Note: the PDK is modified. The flow below ran on ASAP7 with modified .lib files, in which the cells' delays, pin capacitances and power were randomly rescaled. The results are therefore not those of the original ASAP7. The other PDK files (.lef, .gds, wire RC) are unchanged.

===== src/rtl/bster_pkg.sv =====
// Shared constants for the AXI memory driver: FSM state encodings, AXI response
// codes and a response classification helper.
package bster_pkg;

  localparam logic [2:0] ST_IDLE         = 3'd0;
  localparam logic [2:0] ST_WR_ADDR_DATA = 3'd1;
  localparam logic [2:0] ST_WR_RESP      = 3'd2;
  localparam logic [2:0] ST_RD_ADDR      = 3'd3;
  localparam logic [2:0] ST_RD_DATA      = 3'd4;
  localparam logic [2:0] ST_RD_CPL       = 3'd5;

  localparam logic [1:0] RESP_OKAY   = 2'b00;
  localparam logic [1:0] RESP_EXOKAY = 2'b01;
  localparam logic [1:0] RESP_SLVERR = 2'b10;
  localparam logic [1:0] RESP_DECERR = 2'b11;

  // Anything other than OKAY is treated as a failed beat.
  function automatic logic resp_is_err(input logic [1:0] resp);
    return (resp != RESP_OKAY);
  endfunction

endpackage


===== src/rtl/axi_mem_driver.sv =====
// Single-outstanding AXI4-Lite master turning engine node reads/writes into AXI beats.
// Optional response watchdog enabled by defining MEM_DRIVER_TIMEOUT_EN.
module axi_mem_driver
  import bster_pkg::*;
#(
  parameter int RAM_DATA_WIDTH = 32,
  parameter int RAM_ADDR_WIDTH = 16,
  parameter int TIMEOUT_CYCLES = 256
) (
  input  logic                        aclk,
  input  logic                        aresetn,
  input  logic                        mem_valid,
  output logic                        mem_ready,
  input  logic                        mem_rd,
  input  logic                        mem_wr,
  input  logic [RAM_ADDR_WIDTH-1:0]   mem_addr,
  input  logic [RAM_DATA_WIDTH-1:0]   mem_wr_data,
  output logic                        mem_rd_valid,
  input  logic                        mem_rd_ready,
  output logic [RAM_DATA_WIDTH-1:0]   mem_rd_data,
  output logic                        mem_error,
  output logic                        awvalid,
  input  logic                        awready,
  output logic [RAM_ADDR_WIDTH-1:0]   awaddr,
  output logic                        wvalid,
  input  logic                        wready,
  output logic [RAM_DATA_WIDTH-1:0]   wdata,
  output logic [RAM_DATA_WIDTH/8-1:0] wstrb,
  input  logic                        bvalid,
  output logic                        bready,
  input  logic [1:0]                  bresp,
  output logic                        arvalid,
  input  logic                        arready,
  output logic [RAM_ADDR_WIDTH-1:0]   araddr,
  input  logic                        rvalid,
  output logic                        rready,
  input  logic [RAM_DATA_WIDTH-1:0]   rdata,
  input  logic [1:0]                  rresp
);

  logic [2:0]                state_q, state_d;
  logic [RAM_ADDR_WIDTH-1:0] addr_q, addr_d;
  logic [RAM_DATA_WIDTH-1:0] wdata_q, wdata_d;
  logic [RAM_DATA_WIDTH-1:0] rd_data_q, rd_data_d;
  logic                      mem_ready_q, mem_ready_d;
  logic                      mem_rd_valid_q, mem_rd_valid_d;
  logic                      mem_error_q, mem_error_d;
  logic                      awvalid_q, awvalid_d;
  logic                      wvalid_q, wvalid_d;
  logic                      bready_q, bready_d;
  logic                      arvalid_q, arvalid_d;
  logic                      rready_q, rready_d;
  logic                      err_set_s;

`ifdef MEM_DRIVER_TIMEOUT_EN
  localparam int TMO_W = $clog2(TIMEOUT_CYCLES + 1);
  localparam logic [TMO_W-1:0] TMO_LAST = TMO_W'(TIMEOUT_CYCLES - 1);
  logic [TMO_W-1:0] tmo_q, tmo_d;
`endif

  // Next-state and output-register computation for the transaction FSM.
  always_comb begin
    state_d        = state_q;
    addr_d         = addr_q;
    wdata_d        = wdata_q;
    rd_data_d      = rd_data_q;
    mem_ready_d    = mem_ready_q;
    mem_rd_valid_d = mem_rd_valid_q;
    awvalid_d      = awvalid_q;
    wvalid_d       = wvalid_q;
    bready_d       = bready_q;
    arvalid_d      = arvalid_q;
    rready_d       = rready_q;
    err_set_s      = 1'b0;
`ifdef MEM_DRIVER_TIMEOUT_EN
    tmo_d          = tmo_q;
`endif
    case (state_q)
      ST_IDLE: begin
        if (mem_valid && (mem_wr || mem_rd)) begin
          mem_ready_d = 1'b0;
          addr_d      = mem_addr;
          if (mem_wr) begin
            // A request flagged as both read and write is served as a write only.
            wdata_d   = mem_wr_data;
            awvalid_d = 1'b1;
            wvalid_d  = 1'b1;
            err_set_s = mem_rd;
            state_d   = ST_WR_ADDR_DATA;
          end else begin
            arvalid_d = 1'b1;
            state_d   = ST_RD_ADDR;
          end
        end else begin
          state_d = ST_IDLE;
        end
      end
      ST_WR_ADDR_DATA: begin
        awvalid_d = awvalid_q & ~awready;
        wvalid_d  = wvalid_q & ~wready;
        if (!awvalid_d && !wvalid_d) begin
          bready_d = 1'b1;
          state_d  = ST_WR_RESP;
`ifdef MEM_DRIVER_TIMEOUT_EN
          tmo_d    = '0;
`endif
        end else begin
          state_d = ST_WR_ADDR_DATA;
        end
      end
      ST_WR_RESP: begin
        if (bvalid) begin
          bready_d    = 1'b0;
          mem_ready_d = 1'b1;
          err_set_s   = resp_is_err(bresp);
          state_d     = ST_IDLE;
        end else begin
`ifdef MEM_DRIVER_TIMEOUT_EN
          if (tmo_q == TMO_LAST) begin
            bready_d    = 1'b0;
            mem_ready_d = 1'b1;
            err_set_s   = 1'b1;
            state_d     = ST_IDLE;
          end else begin
            tmo_d = tmo_q + TMO_W'(1);
          end
`else
          state_d = ST_WR_RESP;
`endif
        end
      end
      ST_RD_ADDR: begin
        if (arready) begin
          arvalid_d = 1'b0;
          rready_d  = 1'b1;
          state_d   = ST_RD_DATA;
`ifdef MEM_DRIVER_TIMEOUT_EN
          tmo_d     = '0;
`endif
        end else begin
          state_d = ST_RD_ADDR;
        end
      end
      ST_RD_DATA: begin
        if (rvalid) begin
          rready_d       = 1'b0;
          rd_data_d      = rdata;
          mem_rd_valid_d = 1'b1;
          err_set_s      = resp_is_err(rresp);
          state_d        = ST_RD_CPL;
        end else begin
`ifdef MEM_DRIVER_TIMEOUT_EN
          // A dead slave still completes the read, with zero data and the error flag.
          if (tmo_q == TMO_LAST) begin
            rready_d       = 1'b0;
            rd_data_d      = '0;
            mem_rd_valid_d = 1'b1;
            err_set_s      = 1'b1;
            state_d        = ST_RD_CPL;
          end else begin
            tmo_d = tmo_q + TMO_W'(1);
          end
`else
          state_d = ST_RD_DATA;
`endif
        end
      end
      ST_RD_CPL: begin
        if (mem_rd_ready) begin
          mem_rd_valid_d = 1'b0;
          mem_ready_d    = 1'b1;
          state_d        = ST_IDLE;
        end else begin
          state_d = ST_RD_CPL;
        end
      end
      default: begin
        mem_ready_d    = 1'b1;
        mem_rd_valid_d = 1'b0;
        awvalid_d      = 1'b0;
        wvalid_d       = 1'b0;
        bready_d       = 1'b0;
        arvalid_d      = 1'b0;
        rready_d       = 1'b0;
        err_set_s      = 1'b1;
        state_d        = ST_IDLE;
      end
    endcase
  end

  assign mem_error_d = mem_error_q | err_set_s;

  // State and output registers; mem_ready comes out of reset high.
  always_ff @(posedge aclk or negedge aresetn) begin
    if (!aresetn) begin
      state_q        <= ST_IDLE;
      addr_q         <= '0;
      wdata_q        <= '0;
      rd_data_q      <= '0;
      mem_ready_q    <= 1'b1;
      mem_rd_valid_q <= 1'b0;
      mem_error_q    <= 1'b0;
      awvalid_q      <= 1'b0;
      wvalid_q       <= 1'b0;
      bready_q       <= 1'b0;
      arvalid_q      <= 1'b0;
      rready_q       <= 1'b0;
`ifdef MEM_DRIVER_TIMEOUT_EN
      tmo_q          <= '0;
`endif
    end else begin
      state_q        <= state_d;
      addr_q         <= addr_d;
      wdata_q        <= wdata_d;
      rd_data_q      <= rd_data_d;
      mem_ready_q    <= mem_ready_d;
      mem_rd_valid_q <= mem_rd_valid_d;
      mem_error_q    <= mem_error_d;
      awvalid_q      <= awvalid_d;
      wvalid_q       <= wvalid_d;
      bready_q       <= bready_d;
      arvalid_q      <= arvalid_d;
      rready_q       <= rready_d;
`ifdef MEM_DRIVER_TIMEOUT_EN
      tmo_q          <= tmo_d;
`endif
    end
  end

  assign mem_ready    = mem_ready_q;
  assign mem_rd_valid = mem_rd_valid_q;
  assign mem_rd_data  = rd_data_q;
  assign mem_error    = mem_error_q;
  assign awvalid      = awvalid_q;
  assign awaddr       = addr_q;
  assign wvalid       = wvalid_q;
  assign wdata        = wdata_q;
  assign wstrb        = {(RAM_DATA_WIDTH/8){1'b1}};
  assign bready       = bready_q;
  assign arvalid      = arvalid_q;
  assign araddr       = addr_q;
  assign rready       = rready_q;

endmodule

===== config.mk =====
export PLATFORM = asap7
export DESIGN_NAME = axi_mem_driver
export DESIGN_NICKNAME = d
export VERILOG_FILES = /design/src/rtl/bster_pkg.sv /design/src/rtl/axi_mem_driver.sv
export SDC_FILE = /design/constraint.sdc
export NUM_CORES = 1
export LEC_CHECK = 0
export ABC_CLOCK_PERIOD_IN_PS = 515
export BC_NLDM_LIB_FILES = /design/modified/asap7sc7p5t_AO_RVT_FF_nldm_211120.lib /design/modified/asap7sc7p5t_INVBUF_RVT_FF_nldm_220122.lib /design/modified/asap7sc7p5t_OA_RVT_FF_nldm_211120.lib /design/modified/asap7sc7p5t_SIMPLE_RVT_FF_nldm_211120.lib /design/modified/asap7sc7p5t_SEQ_RVT_FF_nldm_220123.lib
export CAP_MARGIN = 0
export CORE_MARGIN = 1
export CORE_UTILIZATION = 35
export CORNER = BC
export CTS_BUF_LIST = BUFx4_ASAP7_75t_R BUFx8_ASAP7_75t_R
export DETAILED_ROUTE_END_ITERATION = 10
export DONT_BUFFER_PORTS = 1
export HOLD_SLACK_MARGIN = 3.0
export PLACE_DENSITY = 0.54
export SYNTH_ARGS = -nofsm -noshare
export SYNTH_HDL_FRONTEND = slang
export SYNTH_SLANG_ARGS = --single-unit

===== constraint.sdc =====
# times in ps, capacitances in fF
create_clock -name aclk -period 515 [get_ports aclk]
set_clock_uncertainty 15 [all_clocks]
set_input_delay 77.25 -clock aclk [delete_from_list [all_inputs] [get_ports aclk]]
set_output_delay 77.25 -clock aclk [all_outputs]
set_load 5 [all_outputs]

===== asap7_excerpts/config.mk =====
# Some lines of asap7/config.mk
# A value set with ?= is a default, which the design's own settings replace.
export DONT_USE_CELLS          = *x1p*_ASAP7* *xp*_ASAP7*
export DONT_USE_CELLS          += SDF* ICG*
export IO_PLACER_H             ?= M4
export IO_PLACER_V             ?= M5
export PLACE_DENSITY ?= 0.60
export MIN_ROUTING_LAYER       ?= M2
export MIN_CLK_ROUTING_LAYER   ?= M4
export MAX_ROUTING_LAYER       ?= M7

===== asap7_excerpts/tech.lef =====
# Some lines of asap7/lef/asap7_tech_1x_201209.lef
LAYER M2
  TYPE ROUTING ;
  DIRECTION HORIZONTAL ;
  WIDTH 0.018 ;
  PITCH 0.045 0.036 ;
END M2
LAYER M3
  TYPE ROUTING ;
  DIRECTION VERTICAL ;
  PITCH 0.036 ;
  WIDTH 0.018 ;
END M3
LAYER M4
  TYPE ROUTING ;
  DIRECTION HORIZONTAL ;
  PITCH 0.048 ;
  WIDTH 0.024 ;
END M4
LAYER M5
  TYPE ROUTING ;
  DIRECTION VERTICAL ;
  PITCH 0.048 ;
  WIDTH 0.024 ;
END M5
LAYER M6
  TYPE ROUTING ;
  DIRECTION HORIZONTAL ;
  PITCH 0.064 ;
  WIDTH 0.032 ;
END M6
LAYER M7
  TYPE ROUTING ;
  DIRECTION VERTICAL ;
  PITCH 0.064 ;
  WIDTH 0.032 ;
  TYPE ROUTING ;
  DIRECTION VERTICAL ;
END M7
# Some lines of asap7/lef/asap7sc7p5t_28_R_1x_220121a.lef
SITE asap7sc7p5t
  CLASS CORE ;
  SIZE 0.054 BY 0.270 ;
END asap7sc7p5t

===== asap7_excerpts/setRC.tcl =====
# Some lines of asap7/setRC.tcl
# kohm/um and fF/um, for estimates until the routed wires are extracted.
set_layer_rc -layer M2 -resistance 4.62311E-02 -capacitance 1.84542E-01
set_layer_rc -layer M3 -resistance 3.63251E-02 -capacitance 1.53955E-01
set_layer_rc -layer M4 -resistance 2.03083E-02 -capacitance 1.89434E-01
set_layer_rc -layer M5 -resistance 1.93005E-02 -capacitance 1.71593E-01
set_layer_rc -layer M6 -resistance 1.18619E-02 -capacitance 1.76146E-01
set_layer_rc -layer M7 -resistance 1.25311E-02 -capacitance 1.47030E-01
set_wire_rc -signal -resistance 3.23151E-02 -capacitance 1.73323E-01
set_wire_rc -clock -resistance 5.13971E-02 -capacitance 1.44549E-01

===== asap7_excerpts/modified/cells.lib =====
/* modified .lib: these are not the original PDK's values */
/* An excerpt, not the whole library; the values are the modified ones that the flow read. Cells:
   for some kinds of gate, the type with the most instances after synthesis of the first run. Some
   cells of the worst setup path after layout of the first run are included. Delay tables are given
   for some arcs of that path, cut to the rows and columns near its slews and loads. The other
   tables are samples, cut to their first index points. Units and nominal conditions, the same in
   each file, are given once. Everything else is left out. */
/* /design/modified/asap7sc7p5t_AO_RVT_FF_nldm_211120.lib (modified) */
library (asap7sc7p5t_AO_RVT_FF_nldm_211120) {
  delay_model : table_lookup;
  capacitive_load_unit (1,ff);
  leakage_power_unit : "1pW";
  time_unit : "1ps";
  voltage_unit : "1V";
  input_threshold_pct_fall : 50;
  input_threshold_pct_rise : 50;
  nom_voltage : 0.77;
  output_threshold_pct_fall : 50;
  output_threshold_pct_rise : 50;
  slew_lower_threshold_pct_fall : 10;
  slew_lower_threshold_pct_rise : 10;
  slew_upper_threshold_pct_fall : 90;
  slew_upper_threshold_pct_rise : 90;
  lu_table_template (delay_template_7x7_x1) {
    variable_1 : input_net_transition;
    variable_2 : total_output_net_capacitance;
  }
  power_lut_template (power_template_7x7_x1) {
    variable_1 : input_transition_time;
    variable_2 : total_output_net_capacitance;
  }
  cell (AO21x1_ASAP7_75t_R) {
    area : 0.08748;
    leakage_power () {
      value : 42.6479;
    }
    pin (Y) {
      direction : output;
      function : "(A1 * A2) + (B)";
      timing () {
        related_pin : "A1";
        timing_sense : positive_unate;
        timing_type : combinational;
        cell_rise (delay_template_7x7_x1) {
          index_1 ("5, 10");
          index_2 ("0.72, 1.44");
          values ( \
            "12.7977, 15.1586", \
            "13.709, 16.0737" \
          );
        }
      }
      internal_power () {
        related_pin : "B";
        when : "(!A1 * !A2)";
        rise_power (power_template_7x7_x1) {
          index_1 ("5, 10");
          index_2 ("0.72, 1.44, 2.88");
          values ( \
            "0.120826, 0.12651, 0.13144", \
            "0.115025, 0.119702, 0.124804" \
          );
        }
      }
    }
    pin (A1) {
      direction : input;
      capacitance : 0.589008;
    }
    pin (A2) {
      direction : input;
      capacitance : 0.602464;
    }
    pin (B) {
      direction : input;
      capacitance : 0.60274;
    }
  }
}
/* /design/modified/asap7sc7p5t_INVBUF_RVT_FF_nldm_220122.lib (modified) */
library (asap7sc7p5t_INVBUF_RVT_FF_nldm_211120) {
  lu_table_template (delay_template_7x7_x1) {
    variable_1 : input_net_transition;
    variable_2 : total_output_net_capacitance;
  }
  cell (BUFx2_ASAP7_75t_R) {
    area : 0.0729;
    leakage_power () {
      value : 46.9684;
    }
    pin (Y) {
      direction : output;
      function : "A";
      timing () {
        related_pin : "A";
        timing_sense : positive_unate;
        timing_type : combinational;
        cell_rise (delay_template_7x7_x1) {
          index_1 ("5, 10, 20");
          index_2 ("1.44, 2.88, 5.76");
          values ( \
            "11.293, 13.3283, 16.9373", \
            "12.65, 14.6801, 18.2912", \
            "15.0548, 17.0722, 20.6742" \
          );
        }
      }
    }
    pin (A) {
      direction : input;
      capacitance : 0.54819;
    }
  }
  cell (INVx1_ASAP7_75t_R) {
    area : 0.04374;
    leakage_power () {
      value : 20.222;
    }
    pin (Y) {
      direction : output;
      function : "!A";
      timing () {
        related_pin : "A";
        timing_sense : negative_unate;
        timing_type : combinational;
        cell_rise (delay_template_7x7_x1) {
          index_1 ("5, 10, 20");
          index_2 ("0.72, 1.44, 2.88");
          values ( \
            "4.83918, 6.67921, 10.2823", \
            "6.21629, 8.24607, 11.8329", \
            "8.16516, 10.8613, 15.1098" \
          );
        }
      }
    }
    pin (A) {
      direction : input;
      capacitance : 0.64953;
    }
  }
}
/* /design/modified/asap7sc7p5t_OA_RVT_FF_nldm_211120.lib (modified) */
library (asap7sc7p5t_OA_RVT_FF_nldm_211120) {
  lu_table_template (delay_template_7x7_x1) {
    variable_1 : input_net_transition;
    variable_2 : total_output_net_capacitance;
  }
  cell (OA21x2_ASAP7_75t_R) {
    area : 0.10206;
    pin (Y) {
      direction : output;
      function : "(A1 * B) + (A2 * B)";
      timing () {
        related_pin : "A2";
        timing_sense : positive_unate;
        timing_type : combinational;
        cell_rise (delay_template_7x7_x1) {
          index_1 ("80, 160, 320");
          index_2 ("1.44, 2.88, 5.76");
          values ( \
            "40.0241, 43.8015, 50.1644", \
            "48.7966, 52.9081, 59.4547", \
            "59.3401, 63.9497, 70.9924" \
          );
        }
      }
    }
    pin (A1) {
      direction : input;
      capacitance : 0.488502;
    }
    pin (A2) {
      direction : input;
      capacitance : 0.512307;
    }
    pin (B) {
      direction : input;
      capacitance : 0.502694;
    }
  }
  cell (OAI21x1_ASAP7_75t_R) {
    area : 0.11664;
    leakage_power () {
      value : 49.4503;
    }
    pin (Y) {
      direction : output;
      function : "(!A1 * !A2) + (!B)";
    }
    pin (A1) {
      direction : input;
      capacitance : 0.978976;
    }
    pin (A2) {
      direction : input;
      capacitance : 0.852347;
    }
    pin (B) {
      direction : input;
      capacitance : 1.08932;
    }
  }
}
/* /design/modified/asap7sc7p5t_SIMPLE_RVT_FF_nldm_211120.lib (modified) */
library (asap7sc7p5t_SIMPLE_RVT_FF_nldm_250407) {
  lu_table_template (delay_template_7x7) {
    variable_1 : input_net_transition;
    variable_2 : total_output_net_capacitance;
  }
  power_lut_template (power_template_7x7) {
    variable_1 : input_transition_time;
    variable_2 : total_output_net_capacitance;
  }
  cell (AND3x1_ASAP7_75t_R) {
    area : 0.08748;
    cell_leakage_power : 23.2136;
    leakage_power () {
      value : 23.2136;
    }
    pin (Y) {
      direction : output;
      function : "(A * B * C)";
      timing () {
        related_pin : "A";
        timing_sense : positive_unate;
        timing_type : combinational;
        cell_rise (delay_template_7x7) {
          index_1 ("80, 160");
          index_2 ("11.52, 23.04");
          values ( \
            "51.2506, 77.6949", \
            "57.2363, 83.7543" \
          );
        }
      }
    }
    pin (A) {
      direction : input;
      capacitance : 0.614123;
    }
    pin (B) {
      direction : input;
      capacitance : 0.5757;
    }
    pin (C) {
      direction : input;
      capacitance : 0.606692;
    }
  }
  cell (AND3x4_ASAP7_75t_R) {
    area : 0.20412;
    pin (Y) {
      direction : output;
      function : "(A * B * C)";
      timing () {
        related_pin : "C";
        timing_sense : positive_unate;
        timing_type : combinational;
        cell_rise (delay_template_7x7) {
          index_1 ("80, 160, 320");
          index_2 ("23.04, 46.08, 92.16, 184.32");
          values ( \
            "38.8266, 52.709, 79.6004, 133.009", \
            "42.0573, 55.9902, 82.9325, 136.446", \
            "44.8055, 58.9494, 85.9718, 139.498" \
          );
        }
      }
    }
    pin (A) {
      direction : input;
      capacitance : 1.02014;
    }
    pin (B) {
      direction : input;
      capacitance : 0.978267;
    }
    pin (C) {
      direction : input;
      capacitance : 1.01162;
    }
  }
  cell (NAND2x1_ASAP7_75t_R) {
    area : 0.08748;
    cell_leakage_power : 31.3998;
    leakage_power () {
      value : 31.3998;
    }
    pin (Y) {
      direction : output;
      function : "(!A) + (!B)";
      timing () {
        related_pin : "A";
        timing_sense : negative_unate;
        timing_type : combinational;
        cell_rise (delay_template_7x7) {
          index_1 ("5, 10");
          index_2 ("0.72, 1.44, 2.88");
          values ( \
            "6.66925, 8.39119, 11.7384", \
            "8.07882, 9.81105, 13.181" \
          );
        }
      }
    }
    pin (A) {
      direction : input;
      capacitance : 0.776866;
    }
    pin (B) {
      direction : input;
      capacitance : 0.777996;
    }
  }
  cell (NOR2x1_ASAP7_75t_R) {
    area : 0.08748;
    cell_leakage_power : 30.7348;
    leakage_power () {
      value : 30.7348;
    }
    pin (Y) {
      direction : output;
      function : "(!A * !B)";
      timing () {
        related_pin : "A";
        timing_sense : negative_unate;
        timing_type : combinational;
        cell_rise (delay_template_7x7) {
          index_1 ("5, 10");
          index_2 ("0.72, 1.44, 2.88");
          values ( \
            "6.58985, 8.42458, 12.0131", \
            "7.77353, 9.66682, 13.2732" \
          );
        }
      }
      internal_power () {
        related_pin : "B";
        rise_power (power_template_7x7) {
          index_1 ("5, 10, 20");
          index_2 ("0.72, 1.44");
          values ( \
            "0.390461, 0.399484", \
            "0.380428, 0.387911", \
            "0.378655, 0.382452" \
          );
        }
      }
    }
    pin (A) {
      direction : input;
      capacitance : 0.751714;
    }
    pin (B) {
      direction : input;
      capacitance : 0.761891;
    }
  }
  cell (OR3x1_ASAP7_75t_R) {
    area : 0.08748;
    cell_leakage_power : 38.5876;
    leakage_power () {
      value : 38.5876;
    }
    pin (Y) {
      direction : output;
      function : "(A) + (B) + (C)";
      timing () {
        related_pin : "A";
        timing_sense : positive_unate;
        timing_type : combinational;
        cell_rise (delay_template_7x7) {
          index_1 ("5, 10, 20");
          index_2 ("0.72, 1.44, 2.88");
          values ( \
            "10.0854, 12.1868, 16.1255", \
            "11.5061, 13.6102, 17.5564", \
            "13.4467, 15.5811, 19.5814" \
          );
        }
      }
    }
    pin (A) {
      direction : input;
      capacitance : 0.509882;
    }
    pin (B) {
      direction : input;
      capacitance : 0.478286;
    }
    pin (C) {
      direction : input;
      capacitance : 0.504089;
    }
  }
  cell (TIEHIx1_ASAP7_75t_R) {
    area : 0.04374;
    cell_leakage_power : 0.415126;
    leakage_power () {
      value : 0.415126;
    }
    pin (H) {
      direction : output;
      function : "1";
    }
  }
}
/* /design/modified/asap7sc7p5t_SEQ_RVT_FF_nldm_220123.lib (modified) */
library (asap7sc7p5t_SEQ_RVT_FF_nldm_220123) {
  lu_table_template (delay_template_7x7) {
    variable_1 : input_net_transition;
    variable_2 : total_output_net_capacitance;
  }
  power_lut_template (passive_power_template_7x1) {
    variable_1 : input_transition_time;
  }
  cell (DFFASRHQNx1_ASAP7_75t_R) {
    area : 0.37908;
    leakage_power () {
      value : 76.2684;
    }
    pin (QN) {
      direction : output;
      function : "IQN";
      timing () {
        related_pin : "CLK";
        timing_sense : non_unate;
        timing_type : rising_edge;
        cell_rise (delay_template_7x7) {
          index_1 ("10, 20");
          index_2 ("5.76, 11.52");
          values ( \
            "94.8905, 122.116", \
            "99.3632, 126.578" \
          );
        }
      }
    }
    pin (CLK) {
      direction : input;
      capacitance : 0.518247;
      internal_power () {
        when : "(!D * !RESETN * !SETN * !QN)";
        rise_power (passive_power_template_7x1) {
          index_1 ("5, 10, 20");
          values ( \
            "0.291015, 0.286804, 0.282726" \
          );
        }
      }
    }
    pin (D) {
      direction : input;
      capacitance : 0.642132;
    }
    pin (RESETN) {
      direction : input;
      capacitance : 0.826996;
    }
    pin (SETN) {
      direction : input;
      capacitance : 1.19939;
    }
    ff (IQN,IQNN) {
      clear : "!SETN";
      clocked_on : "CLK";
      next_state : "!D";
      preset : "!RESETN";
    }
  }
}

Results with the modified .lib:
Cells and area after synthesis of the first run, for the excerpt's cell types --
Cells by type:
- INVx1 | count 97, area of all instances 4.243 um^2
- DFFASRHQNx1 | count 91, area of all instances 34.496 um^2
- AO21x1 | count 68, area of all instances 5.949 um^2
- NOR2x1 | count 68, area of all instances 5.949 um^2
- BUFx2 | count 33, area of all instances 2.406 um^2
- AND3x1 | count 19, area of all instances 1.662 um^2
- OAI21x1 | count 6, area of all instances 0.700 um^2
- OA21x2 | count 6, area of all instances 0.612 um^2
- NAND2x1 | count 6, area of all instances 0.525 um^2
- OR3x1 | count 3, area of all instances 0.262 um^2
- AND3x4 | count 1, area of all instances 0.204 um^2
- TIEHIx1 | count 1, area of all instances 0.044 um^2
- other types (16) | count 52, area of all instances 6.094 um^2
- all cells | count 451, area of all instances 63.146 um^2

Slew, load and delay along the final worst setup path of the first run --
Extracted parasitics: loads include the wires, and delays are computed at the effective capacitance, not at the whole load.
Launch: path type register to register, clock arrival at the launching flip-flop 42.2 ps
Arc by arc:
- DFFASRHQNx1 | pins CLK to QN, edges rise to rise, input wire delay 0.0 ps, input slew 18.5 ps, load capacitance 10.60 fF, arc delay 121.2 ps
- AND3x1 | pins A to Y, edges rise to rise, input wire delay 0.8 ps, input slew 122.4 ps, load capacitance 14.59 fF, arc delay 60.4 ps
- AND3x4 | pins C to Y, edges rise to rise, input wire delay 1.4 ps, input slew 82.9 ps, load capacitance 51.24 fF, arc delay 37.3 ps
- OA21x2 | pins A2 to Y, edges rise to rise, input wire delay 37.7 ps, input slew 135.3 ps, load capacitance 0.71 fF, arc delay 44.0 ps
At the end point: arrival 345.1 ps, data required time 522.4 ps, path slack 177.3 ps

Results with the modified .lib:
==> metrics.txt, run 1 <==
most frequent cells in the layout=INVx1_ASAP7_75t_R (97), TIEHIx1_ASAP7_75t_R (95), DFFASRHQNx1_ASAP7_75t_R (91); count of final max-slew check failures=0; Mapped Area=63.1 sq um; endpoints failing setup=0; post-detailed-route via-to-cell ratio=6.40; category of the critical setup timing path=flop to flop; antenna cell count=0; detailed-route via count=3,962; post-synthesis area per instance=0.140 sq um; fraction of layout instances using a drive strength above 1=10.7%; Post-Layout Cell Count=619; sequential cell area fraction in the yosys report=54.6%; Pwr Total=1.29 mW; Synth area leader=DFFASRHQNx1_ASAP7_75t_R; Slew Limit Headroom=5.72%; worst-skew pair later-pin latency=42 ps; Required @ worst endpoint=522 ps; fraction of synthesis flops using an asynchronous set or reset pin=100%; Die X=15.4 microns; antenna-violating nets left=0; initial core utilization=35.6%; maximum number of pins on one net before global-route repair=92; count of synthesis-stage warnings from yosys=1; Row Count=49; minimum period implied by the final worst setup slack=338 ps; overall track demand over capacity in global routing=6.79%; Final Net Count=611; count of maximum capacitance violations=0; Main synth FF type=DFFASRHQNx1_ASAP7_75t_R; Num Clock Sinks=91; Setup Total Neg Slack=0 ps; Post-Place Cell Area=66.2 sq um; fin area=68.3 sq um; main area contributors after synthesis=DFFASRHQNx1_ASAP7_75t_R (55%), AO21x1_ASAP7_75t_R (9.4%), NOR2x1_ASAP7_75t_R (9.4%); most frequent standard cell in the layout excluding fill and tap cells=INVx1_ASAP7_75t_R; Post-Route Utilization=38.6%; worst min-delay path class=input port to async pin; number of buffers added by the clock tree synthesis step=9; overall overflow remaining after global route=0; worst endpoint data arrival time=345 ps; final wirelength=1.34 mm; unrepaired setup endpoints after global routing=no; number of endpoints with negative hold slack in the final report=0; number of global-route vias before repair=3,667; number of cells after detailed placement=601; pre-CTS setup slack=202 ps; Hold-fix buffers, CTS=1; Die Y=15.4 microns; worst r2r path cells=3; synthesis-to-layout area growth=8.17%; Clock Path Buffers=2; Power per Cell Area=18,900 nW/um^2; global-route wire length before repair=2.02 mm; Unique masters post-synth=28; detailed placer's ending HPWL=979 microns; Critical Path Start Type=flop; floorplan die area=238 sq um; maximum fanout along the worst path=65; worst slack on hold paths=8.89 ps; Setup Buffers After CTS=0; Boundary Pins=203; clock-pin transition on the worst setup and hold timing paths=20 ps; kind of end point of the critical path=flop; flops & latches, synth=91; gpl congestion=0.537; period utilization=65.6%; VDD IR-drop max=2460 uV; outcome=complete, no violations; Worst Setup Slack, final=177 ps; slew at the pin closest to its max-slew limit=302 ps; synthesized instance count=451; Core Area=177 sq um; number of port buffers=0; Detailed Routing Iterations Pass 1=3; Iter 0 DRT Violations=114; final routed wire length divided by cell count=2.17 microns; maximum clock frequency=2960 MHz; H-tree levels=3; share of Yosys cell area claimed by the top area cell type=54.6%; clock tree from TritonCTS=built; cell at the root of the clock tree=BUFx4_ASAP7_75t_R; leakage component of the power=13.3 nW; number of fill cells=899; detailed-route DRC error count=0
==> power breakdown <==
part	internal (mW)	total, mW	switching [mW]
registers	0.400	0.479	0.0783
logic	0.198	0.659	0.461
clock network	0.0536	0.151	0.0976
==> path summary, 6_finish.rpt <==
kind / startpoint / slack [ps] / end
max: state_q[0] / 177 / wdata[0]
min: aresetn / 9 / araddr[13]
max reg2reg: state_q[0] / 177 / wdata[0]
min reg2reg: awvalid / 54 / awvalid
max in group asynchronous: aresetn / 294 / mem_ready
min in group aclk: rdata[4] / 10 / mem_rd_data[4]
==> synthesized netlist by cell type (5+ instances only) <==
cell type and count:
DFFASRHQNx1_ASAP7_75t_R 91, INVx1_ASAP7_75t_R 97, AO21x2_ASAP7_75t_R 20, BUFx3_ASAP7_75t_R 5, OA21x2_ASAP7_75t_R 6, BUFx2_ASAP7_75t_R 33, OAI21x1_ASAP7_75t_R 6, AO21x1_ASAP7_75t_R 68
AND3x1_ASAP7_75t_R 19, NOR2x1_ASAP7_75t_R 68, NAND2x1_ASAP7_75t_R 6
==> worst max-delay path, stage by stage, from the launching register on <==
cell,delay [ps]
DFFASRHQNx1_ASAP7_75t_R,121
AND3x1_ASAP7_75t_R,60
AND3x4_ASAP7_75t_R,37
OA21x2_ASAP7_75t_R,44
==> layout make-up <==
cell class	count	area [sq um]	share of cell area [%]
clock buffer	12	1.44	2.11
inverter	98	4.30	6.30
tie	95	4.16	6.08
tap	98	2.86	4.18
sequential	91	34.5	50.5
timing repair buffer	4	0.423	0.619
multi-input combinational	217	20.2	29.6
clock inverter	4	0.394	0.576
==> sequential cells by signal, indices dropped and copies added, names as in the netlist <==
register	flops
mem_rd_data	32
wdata	32
araddr	16
state_q	3
arvalid	1
awvalid	1
bready	1
mem_error	1
mem_rd_valid	1
mem_ready	1
rready	1
wvalid	1
==> cells by family after synthesis <==
logic type,share of synthesized area (%)
DFF,54.6
other,0.0693
AOI/OAI and AO/OA,17.2
buffers and inverters,13.3
and+or+nand+nor,14.8
==> metal layers <==
metal	GRT usage, %	part of all wire (%)	vias to the layer above	routed length, microns
M1	-	-	1407	-
M2	14.1	35	2073	471
M3	11.4	42	308	557
M4	3.23	11	174	151
M5	5.37	12	0	160
M6	0	0	0	0
M7	0	0	-	0
Note: power is estimated with default switching activity, not from simulation.
==> inputs of run 2 (changes only) <==
--- a/config.mk
+++ b/config.mk
@@ -5,7 +5,8 @@
 export SDC_FILE = /design/constraint.sdc
 export NUM_CORES = 1
 export LEC_CHECK = 0
-export ABC_CLOCK_PERIOD_IN_PS = 515
+export ABC_AREA = 1
+export ABC_CLOCK_PERIOD_IN_PS = 290
 export BC_NLDM_LIB_FILES = /design/modified/asap7sc7p5t_AO_RVT_FF_nldm_211120.lib /design/modified/asap7sc7p5t_INVBUF_RVT_FF_nldm_220122.lib /design/modified/asap7sc7p5t_OA_RVT_FF_nldm_211120.lib /design/modified/asap7sc7p5t_SIMPLE_RVT_FF_nldm_211120.lib /design/modified/asap7sc7p5t_SEQ_RVT_FF_nldm_220123.lib
 export CAP_MARGIN = 0
 export CORE_MARGIN = 1
@@ -15,7 +16,7 @@
 export DETAILED_ROUTE_END_ITERATION = 10
 export DONT_BUFFER_PORTS = 1
 export HOLD_SLACK_MARGIN = 3.0
-export PLACE_DENSITY = 0.54
+export PLACE_DENSITY = 0.56
 export SYNTH_ARGS = -nofsm -noshare
 export SYNTH_HDL_FRONTEND = slang
 export SYNTH_SLANG_ARGS = --single-unit
==> constraint.sdc (replaced) <==
# times in ps, capacitances in fF
create_clock -name aclk -period 290 [get_ports aclk]
set_clock_uncertainty 15 [all_clocks]
set_input_delay 43.5 -clock aclk [delete_from_list [all_inputs] [get_ports aclk]]
set_output_delay 43.5 -clock aclk [all_outputs]
set_load 5 [all_outputs]
Results with the modified .lib:
==> metrics.txt, run 2 <==
outcome=complete, no violations; unrepaired setup endpoints after global routing=no; overall track demand over capacity in global routing=6.99% (+0.20 points); worst endpoint data arrival time=264 ps (-81 ps); Iter 0 DRT Violations=80 (-30%); worst setup path startpoint=state_q[1]; cell at the root of the clock tree=BUFx4_ASAP7_75t_R; antenna-violating nets left=0 (unchanged); dominant cell by count in the synthesized netlist=INVx1_ASAP7_75t_R; Die Y=15.9 microns (+3.0%); minimum period implied by the final worst setup slack=255 ps (-82.7 ps); detailed-route DRC error count=0 (unchanged); detailed-route via count=5,239 (+32%); gpl congestion=0.525 (-2.3%); Final Net Count=930 (+52%); flops & latches, synth=91 (unchanged); Core Area=190 sq um (+7.4%); Boundary Pins=203 (unchanged); worst min-delay path class=input port to flop; number of port buffers=0 (unchanged); Synth area leader=DFFASRHQNx1_ASAP7_75t_R; synthesized instance count=475 (+5.3%); main area contributors after synthesis=DFFASRHQNx1_ASAP7_75t_R (51%), AOI21x1_ASAP7_75t_R (8.6%), NOR2x1_ASAP7_75t_R (6.6%); endpoints failing setup=0 (unchanged); Die X=15.9 microns (+3.0%); share of Yosys cell area claimed by the top area cell type=51.0% (-3.6 points); sequential cell area fraction in the yosys report=51.0% (-3.6 points); clock-pin transition on the worst setup and hold timing paths=19 ps (about the same); global-route wire length before repair=2.21 mm (+9.3%); Power per Cell Area=24,900 nW/um^2 (+32%); area share of and/or/nand/nor cells after synthesis=23.0% (+8.2 points); Mapped Area=67.6 sq um (+7.0%); VDD IR-drop max=4480 uV (+82%); largest family of logic cells by synthesized area=simple AND/OR/NAND/NOR gates; count of final max-slew check failures=0 (unchanged); detailed placer's ending HPWL=983 microns (+0.40%); fraction of synthesis flops using an asynchronous set or reset pin=100% (unchanged); maximum number of pins on one net before global-route repair=56 (-39%); floorplan die area=253 sq um (+6.1%); count of synthesis-stage warnings from yosys=1 (unchanged); slack of the worst reg-to-reg path=35 ps (-142 ps); most frequent cells in the layout=BUFx2_ASAP7_75t_R (290), INVx1_ASAP7_75t_R (100), TIEHIx1_ASAP7_75t_R (95); capture point of the critical path=wdata[2]; fraction of layout instances using a drive strength above 1=40.6% (+30 points); startpoint of the most critical register-to-register path=state_q[1]; Required @ worst endpoint=299 ps (-223 ps); final routed wire length divided by cell count=1.66 microns (-24%); number of global-route vias before repair=4,593 (+25%); Num Clock Sinks=91 (unchanged); number of buffers added by the clock tree synthesis step=9 (unchanged); number of endpoints with negative hold slack in the final report=0 (unchanged); overall overflow remaining after global route=0 (unchanged); Clock Path Buffers=2 (unchanged); Unique masters post-synth=22 (-21%); worst r2r path cells=7 (+4); most numerous cell types in the synthesized netlist=INVx1_ASAP7_75t_R (100), DFFASRHQNx1_ASAP7_75t_R (91), NOR2x1_ASAP7_75t_R (51); kind of end point of the critical path=flop; slew at the pin closest to its max-slew limit=184 ps (-117 ps); leakage component of the power=22.8 nW (+71%); H-tree levels=3 (unchanged); category of the critical setup timing path=flop to flop; Post-Route Utilization=49.5% (+11 points); initial core utilization=35.5% (-0.13 points); Setup Buffers After CTS=0 (unchanged); post-synthesis area per instance=0.142 sq um (+1.6%); Slew Limit Headroom=42.4% (+37 points); count of maximum capacitance violations=0 (unchanged); Critical Path Start Type=flop; Hold-fix buffers, CTS=133 (+132); maximum clock frequency=3920 MHz (+32%); final wirelength=1.56 mm (+16%); period utilization=87.9% (+22 points); post-synthesis share of cell area spent on full adders, half adders and majority gates=0% (unchanged); compound-cell area share of the yosys netlist=13.5% (-3.8 points); most frequent standard cell in the layout excluding fill and tap cells=BUFx2_ASAP7_75t_R; worst-skew pair later-pin latency=42 ps (about the same); Main synth FF type=DFFASRHQNx1_ASAP7_75t_R; Detailed Routing Iterations Pass 1=3 (unchanged); post-detailed-route via-to-cell ratio=5.56 (-13%); Setup Total Neg Slack=0 ps (unchanged); maximum fanout along the worst path=40 (-38%); antenna cell count=0 (unchanged); clock tree from TritonCTS=built; Reg2Reg Capture Point=wdata[2]; share of the synthesized netlist area taken by xor and xnor gates=0% (unchanged); synthesis-to-layout area growth=39.4%; Row Count=51 (+4.1%); number of fill cells=960 (+6.8%)
[run 2: cell families (layout without fill, tap and decap cells)]
group | Yosys count | count (layout)
AO/OA/AOI/OAI | 87 | 87
buffers and inverters | 144 | 415
flip-flops | 91 | 91
other | 1 | 95
AND/OR/NAND/NOR | 152 | 152
[run 2: worst min path at each step]
| stage | from | to | slack, ps | cells past startpoint |
|---|---|---|---|---|
| after floorplan | aresetn | mem_ready | -14 | 0 |
| after global placement | aresetn | mem_rd_data[9] | 5 | 0 |
| after detailed placement | aresetn | araddr[8] | 3 | 0 |
| after CTS | mem_wr_data[21] | wdata[21] | -26 | 2 |
| after global routing | mem_addr[8] | araddr[8] | 3 | 5 |
| final | mem_rd_ready | mem_rd_valid | 3 | 7 |
[run 2: layout make-up]
class / instances / area (sq um) / share of cell area, %
Sequential cell: 91 / 34.5 / 36.6
Tap cell: 102 / 2.97 / 3.16
Multi-Input combinational cell: 239 / 24.6 / 26.1
Inverter: 101 / 4.43 / 4.70
Tie cell: 95 / 4.16 / 4.41
Clock buffer: 10 / 1.02 / 1.08
Timing Repair Buffer: 298 / 22.0 / 23.4
Clock inverter: 6 / 0.496 / 0.526
[run 2: layer usage]
layer / routed length (microns) / share of wire, % / global-route usage [%]
M3: 805 / 52 / 14.1
M2: 511 / 33 / 13.7
M7: 0 / 0 / 0
M5: 107 / 6.9 / 3.73
M6: 0 / 0 / 0
M4: 137 / 8.8 / 2.85
[run 2: report_power, final]
group,internal (mW),switching (mW)
logic,0.413,0.898
clock network,0.0699,0.171
registers,0.675,0.124
[run 2: through the flow]
| step | hold slack [ps] | cell area [sq um] | total power [mW] | instances | setup WS [ps] |
|---|---|---|---|---|---|
| 6_report | 2.63 | 94.2 | 2.35 | 942 | 35.0 |
| 4_1_cts | -26.0 | 82.7 | 2.25 | 784 | 43.6 |
| 3_5_place_dp | 2.69 | 71.4 | 1.87 | 635 | 62.0 |
| 3_3_place_gp | 5.45 | 71.4 | 1.86 | 635 | 64.9 |
| 5_1_grt | 3.05 | 94.2 | 2.44 | 942 | 31.2 |
| 2_1_floorplan | -14.1 | 71.7 | 1.84 | 569 | 93.2 |
[run 2: worst max-delay path, cell delays in order (launching register included)]
cell and delay [ps]:
DFFASRHQNx1_ASAP7_75t_R 82, NAND3x2_ASAP7_75t_R 23, OR2x2_ASAP7_75t_R 20, BUFx6f_ASAP7_75t_R 18, NOR2x1_ASAP7_75t_R 14, BUFx2_ASAP7_75t_R 15, AOI21x1_ASAP7_75t_R 8, BUFx2_ASAP7_75t_R 14
==> inputs of run 3 (changes only) <==
--- a/config.mk
+++ b/config.mk
@@ -16,7 +16,7 @@
 export DETAILED_ROUTE_END_ITERATION = 10
 export DONT_BUFFER_PORTS = 1
 export HOLD_SLACK_MARGIN = 3.0
-export PLACE_DENSITY = 0.56
 export SYNTH_ARGS = -nofsm -noshare
 export SYNTH_HDL_FRONTEND = slang
 export SYNTH_SLANG_ARGS = --single-unit
+export TNS_END_PERCENT = 1
Results with the modified .lib:
==> metrics.txt, run 3 (synthesis gave the netlist of run 2 again) <==
antenna cell count=0 (unchanged); Setup Total Neg Slack=0 ps (unchanged); Clock Path Buffers=2 (unchanged); Critical Path Start Type=flop; antenna-violating nets left=0 (unchanged); worst-skew pair later-pin latency=42 ps (about the same); clock-pin transition on the worst setup and hold timing paths=19 ps (about the same); cells along the critical path=NAND3x2 > OR2x2 > BUFx6f > NOR2x1 > BUFx2 > AOI21x1 > BUFx2; most frequent standard cell in the layout excluding fill and tap cells=BUFx2_ASAP7_75t_R; number of endpoints with negative hold slack in the final report=1 (+1); unrepaired setup endpoints after global routing=no; Slew Limit Headroom=49.7% (+7.3 points); Die X=15.9 microns (unchanged); Post-Route Utilization=49.7% (+0.17 points); number of buffers added by the clock tree synthesis step=9 (unchanged); worst endpoint data arrival time=272 ps (+8 ps); top routing layer in use=M5; Die Y=15.9 microns (unchanged); number of global-route vias before repair=4,645 (+1.1%); overall overflow remaining after global route=0 (unchanged); failing checks=hold timing; most frequent cells in the layout=BUFx2_ASAP7_75t_R (289), INVx1_ASAP7_75t_R (100), TIEHIx1_ASAP7_75t_R (95); fraction of layout instances using a drive strength above 1=40.7% (+0.071 points); Iter 0 DRT Violations=74 (-7.5%); category of the critical setup timing path=flop to flop; cell type of the slowest stage on the worst timing path=DFFASRHQNx1_ASAP7_75t_R; outcome=finished, violations left; Core Area=190 sq um (unchanged); CP dominant cell by count=BUFx2_ASAP7_75t_R; M3 WL=775 microns (-3.7%); maximum cell stage delay along the critical path=83 ps (about the same); count of maximum capacitance violations=0 (unchanged); period utilization=90.9% (+3.0 points); Hold-fix buffers, CTS=133 (unchanged); Num Clock Sinks=91 (unchanged); Boundary Pins=203 (unchanged); floorplan die area=253 sq um (unchanged); clock tree from TritonCTS=built; kind of end point of the critical path=flop; detailed placer's ending HPWL=1.01 mm (+2.9%); post-detailed-route via-to-cell ratio=5.66 (+1.7%); leakage component of the power=23.0 nW (+0.80%); Setup Buffers After CTS=0 (unchanged); detailed-route via count=5,336 (+1.9%); maximum clock frequency=3790 MHz (-3.3%); Detailed Routing Iterations Pass 1=3 (unchanged); gpl congestion=0.547 (+4.1%); maximum number of pins on one net before global-route repair=91 (+63%); slew at the pin closest to its max-slew limit=161 ps (-23.4 ps); Power per Cell Area=25,300 nW/um^2 (+1.4%); worst min-delay path class=input port to flop; detailed-routing wirelength on M2=509 microns (-0.39%); overall track demand over capacity in global routing=7.06% (+0.074 points); global-route wire length before repair=2.23 mm (+0.81%); synthesis-to-layout area growth=39.9%; Row Count=51 (unchanged); VDD IR-drop max=4010 uV (-11%); count of final max-slew check failures=0 (unchanged); Final Net Count=931 (+0.11%); final routed wire length divided by cell count=1.68 microns (+1.4%); endpoints failing setup=0 (unchanged); initial core utilization=35.5% (unchanged); final wirelength=1.58 mm (+1.5%); detailed-route DRC error count=0 (unchanged); maximum fanout along the worst path=34 (-15%); worst slack on hold paths=-4.71 ps (-7.34 ps); H-tree levels=3 (unchanged); minimum period implied by the final worst setup slack=264 ps (+8.69 ps); cell at the root of the clock tree=BUFx4_ASAP7_75t_R; number of port buffers=0 (unchanged); sum of M4 wire segment lengths after detailed routing=184 microns (+34%); Required @ worst endpoint=298 ps (about the same)
## run 3: layout make-up
type	count	area, sq um
clock buffers	11	1.20
fillers	955	95.8
flip-flops and latches	91	34.5
clock inverters	5	0.452
tie cells	95	4.16
inverters	101	4.43
well taps	102	2.97
multi-input cells	239	24.6
repair buffers	299	22.2
## run 3: per-layer routing
metal  track usage [%]  up-vias
M3                13.6      341
M4                2.66      143
M6                   0        0
M1                   -     2042
M2                14.4     2810
M5                4.29        0
M7                   0        -
## run 3: through the flow
step	total power, mW	area (sq um)	worst slack (ps)	instances
after floorplan	1.84	71.7	93.2	569
after global placement	1.86	71.5	57.0	636
after detailed placement	1.87	71.5	56.4	636
after CTS	2.27	83.0	34.3	785
after global routing	2.48	94.6	24.3	943
final	2.39	94.6	26.3	943
## run 3: critical path, delay by kind of cell, from the launching register on
kind	cells	cell delay, ps
DFF	1	83
and+or+nand+nor	3	61
buffers and inverters	3	48
AOI/OAI and AO/OA	1	9
## run 3: path summary, 6_finish.rpt
kind                            cells after the start        end        from  slack, ps
worst max-delay path                                7   wdata[1]  state_q[1]         26
worst min-delay path                                5  mem_error    rresp[1]         -5
worst max register to register                      7   wdata[1]  state_q[1]         26
worst min register to register                      2   wdata[9]    wdata[9]         55
max in group asynchronous                           6   wdata[1]     aresetn        179
min in group asynchronous                           6  mem_ready     aresetn         11
## run 3: power breakdown
group / internal [mW] / switching [mW]
sequential: 0.675 / 0.128
combinational: 0.429 / 0.907
clock: 0.0801 / 0.172
total: 1.18 / 1.21
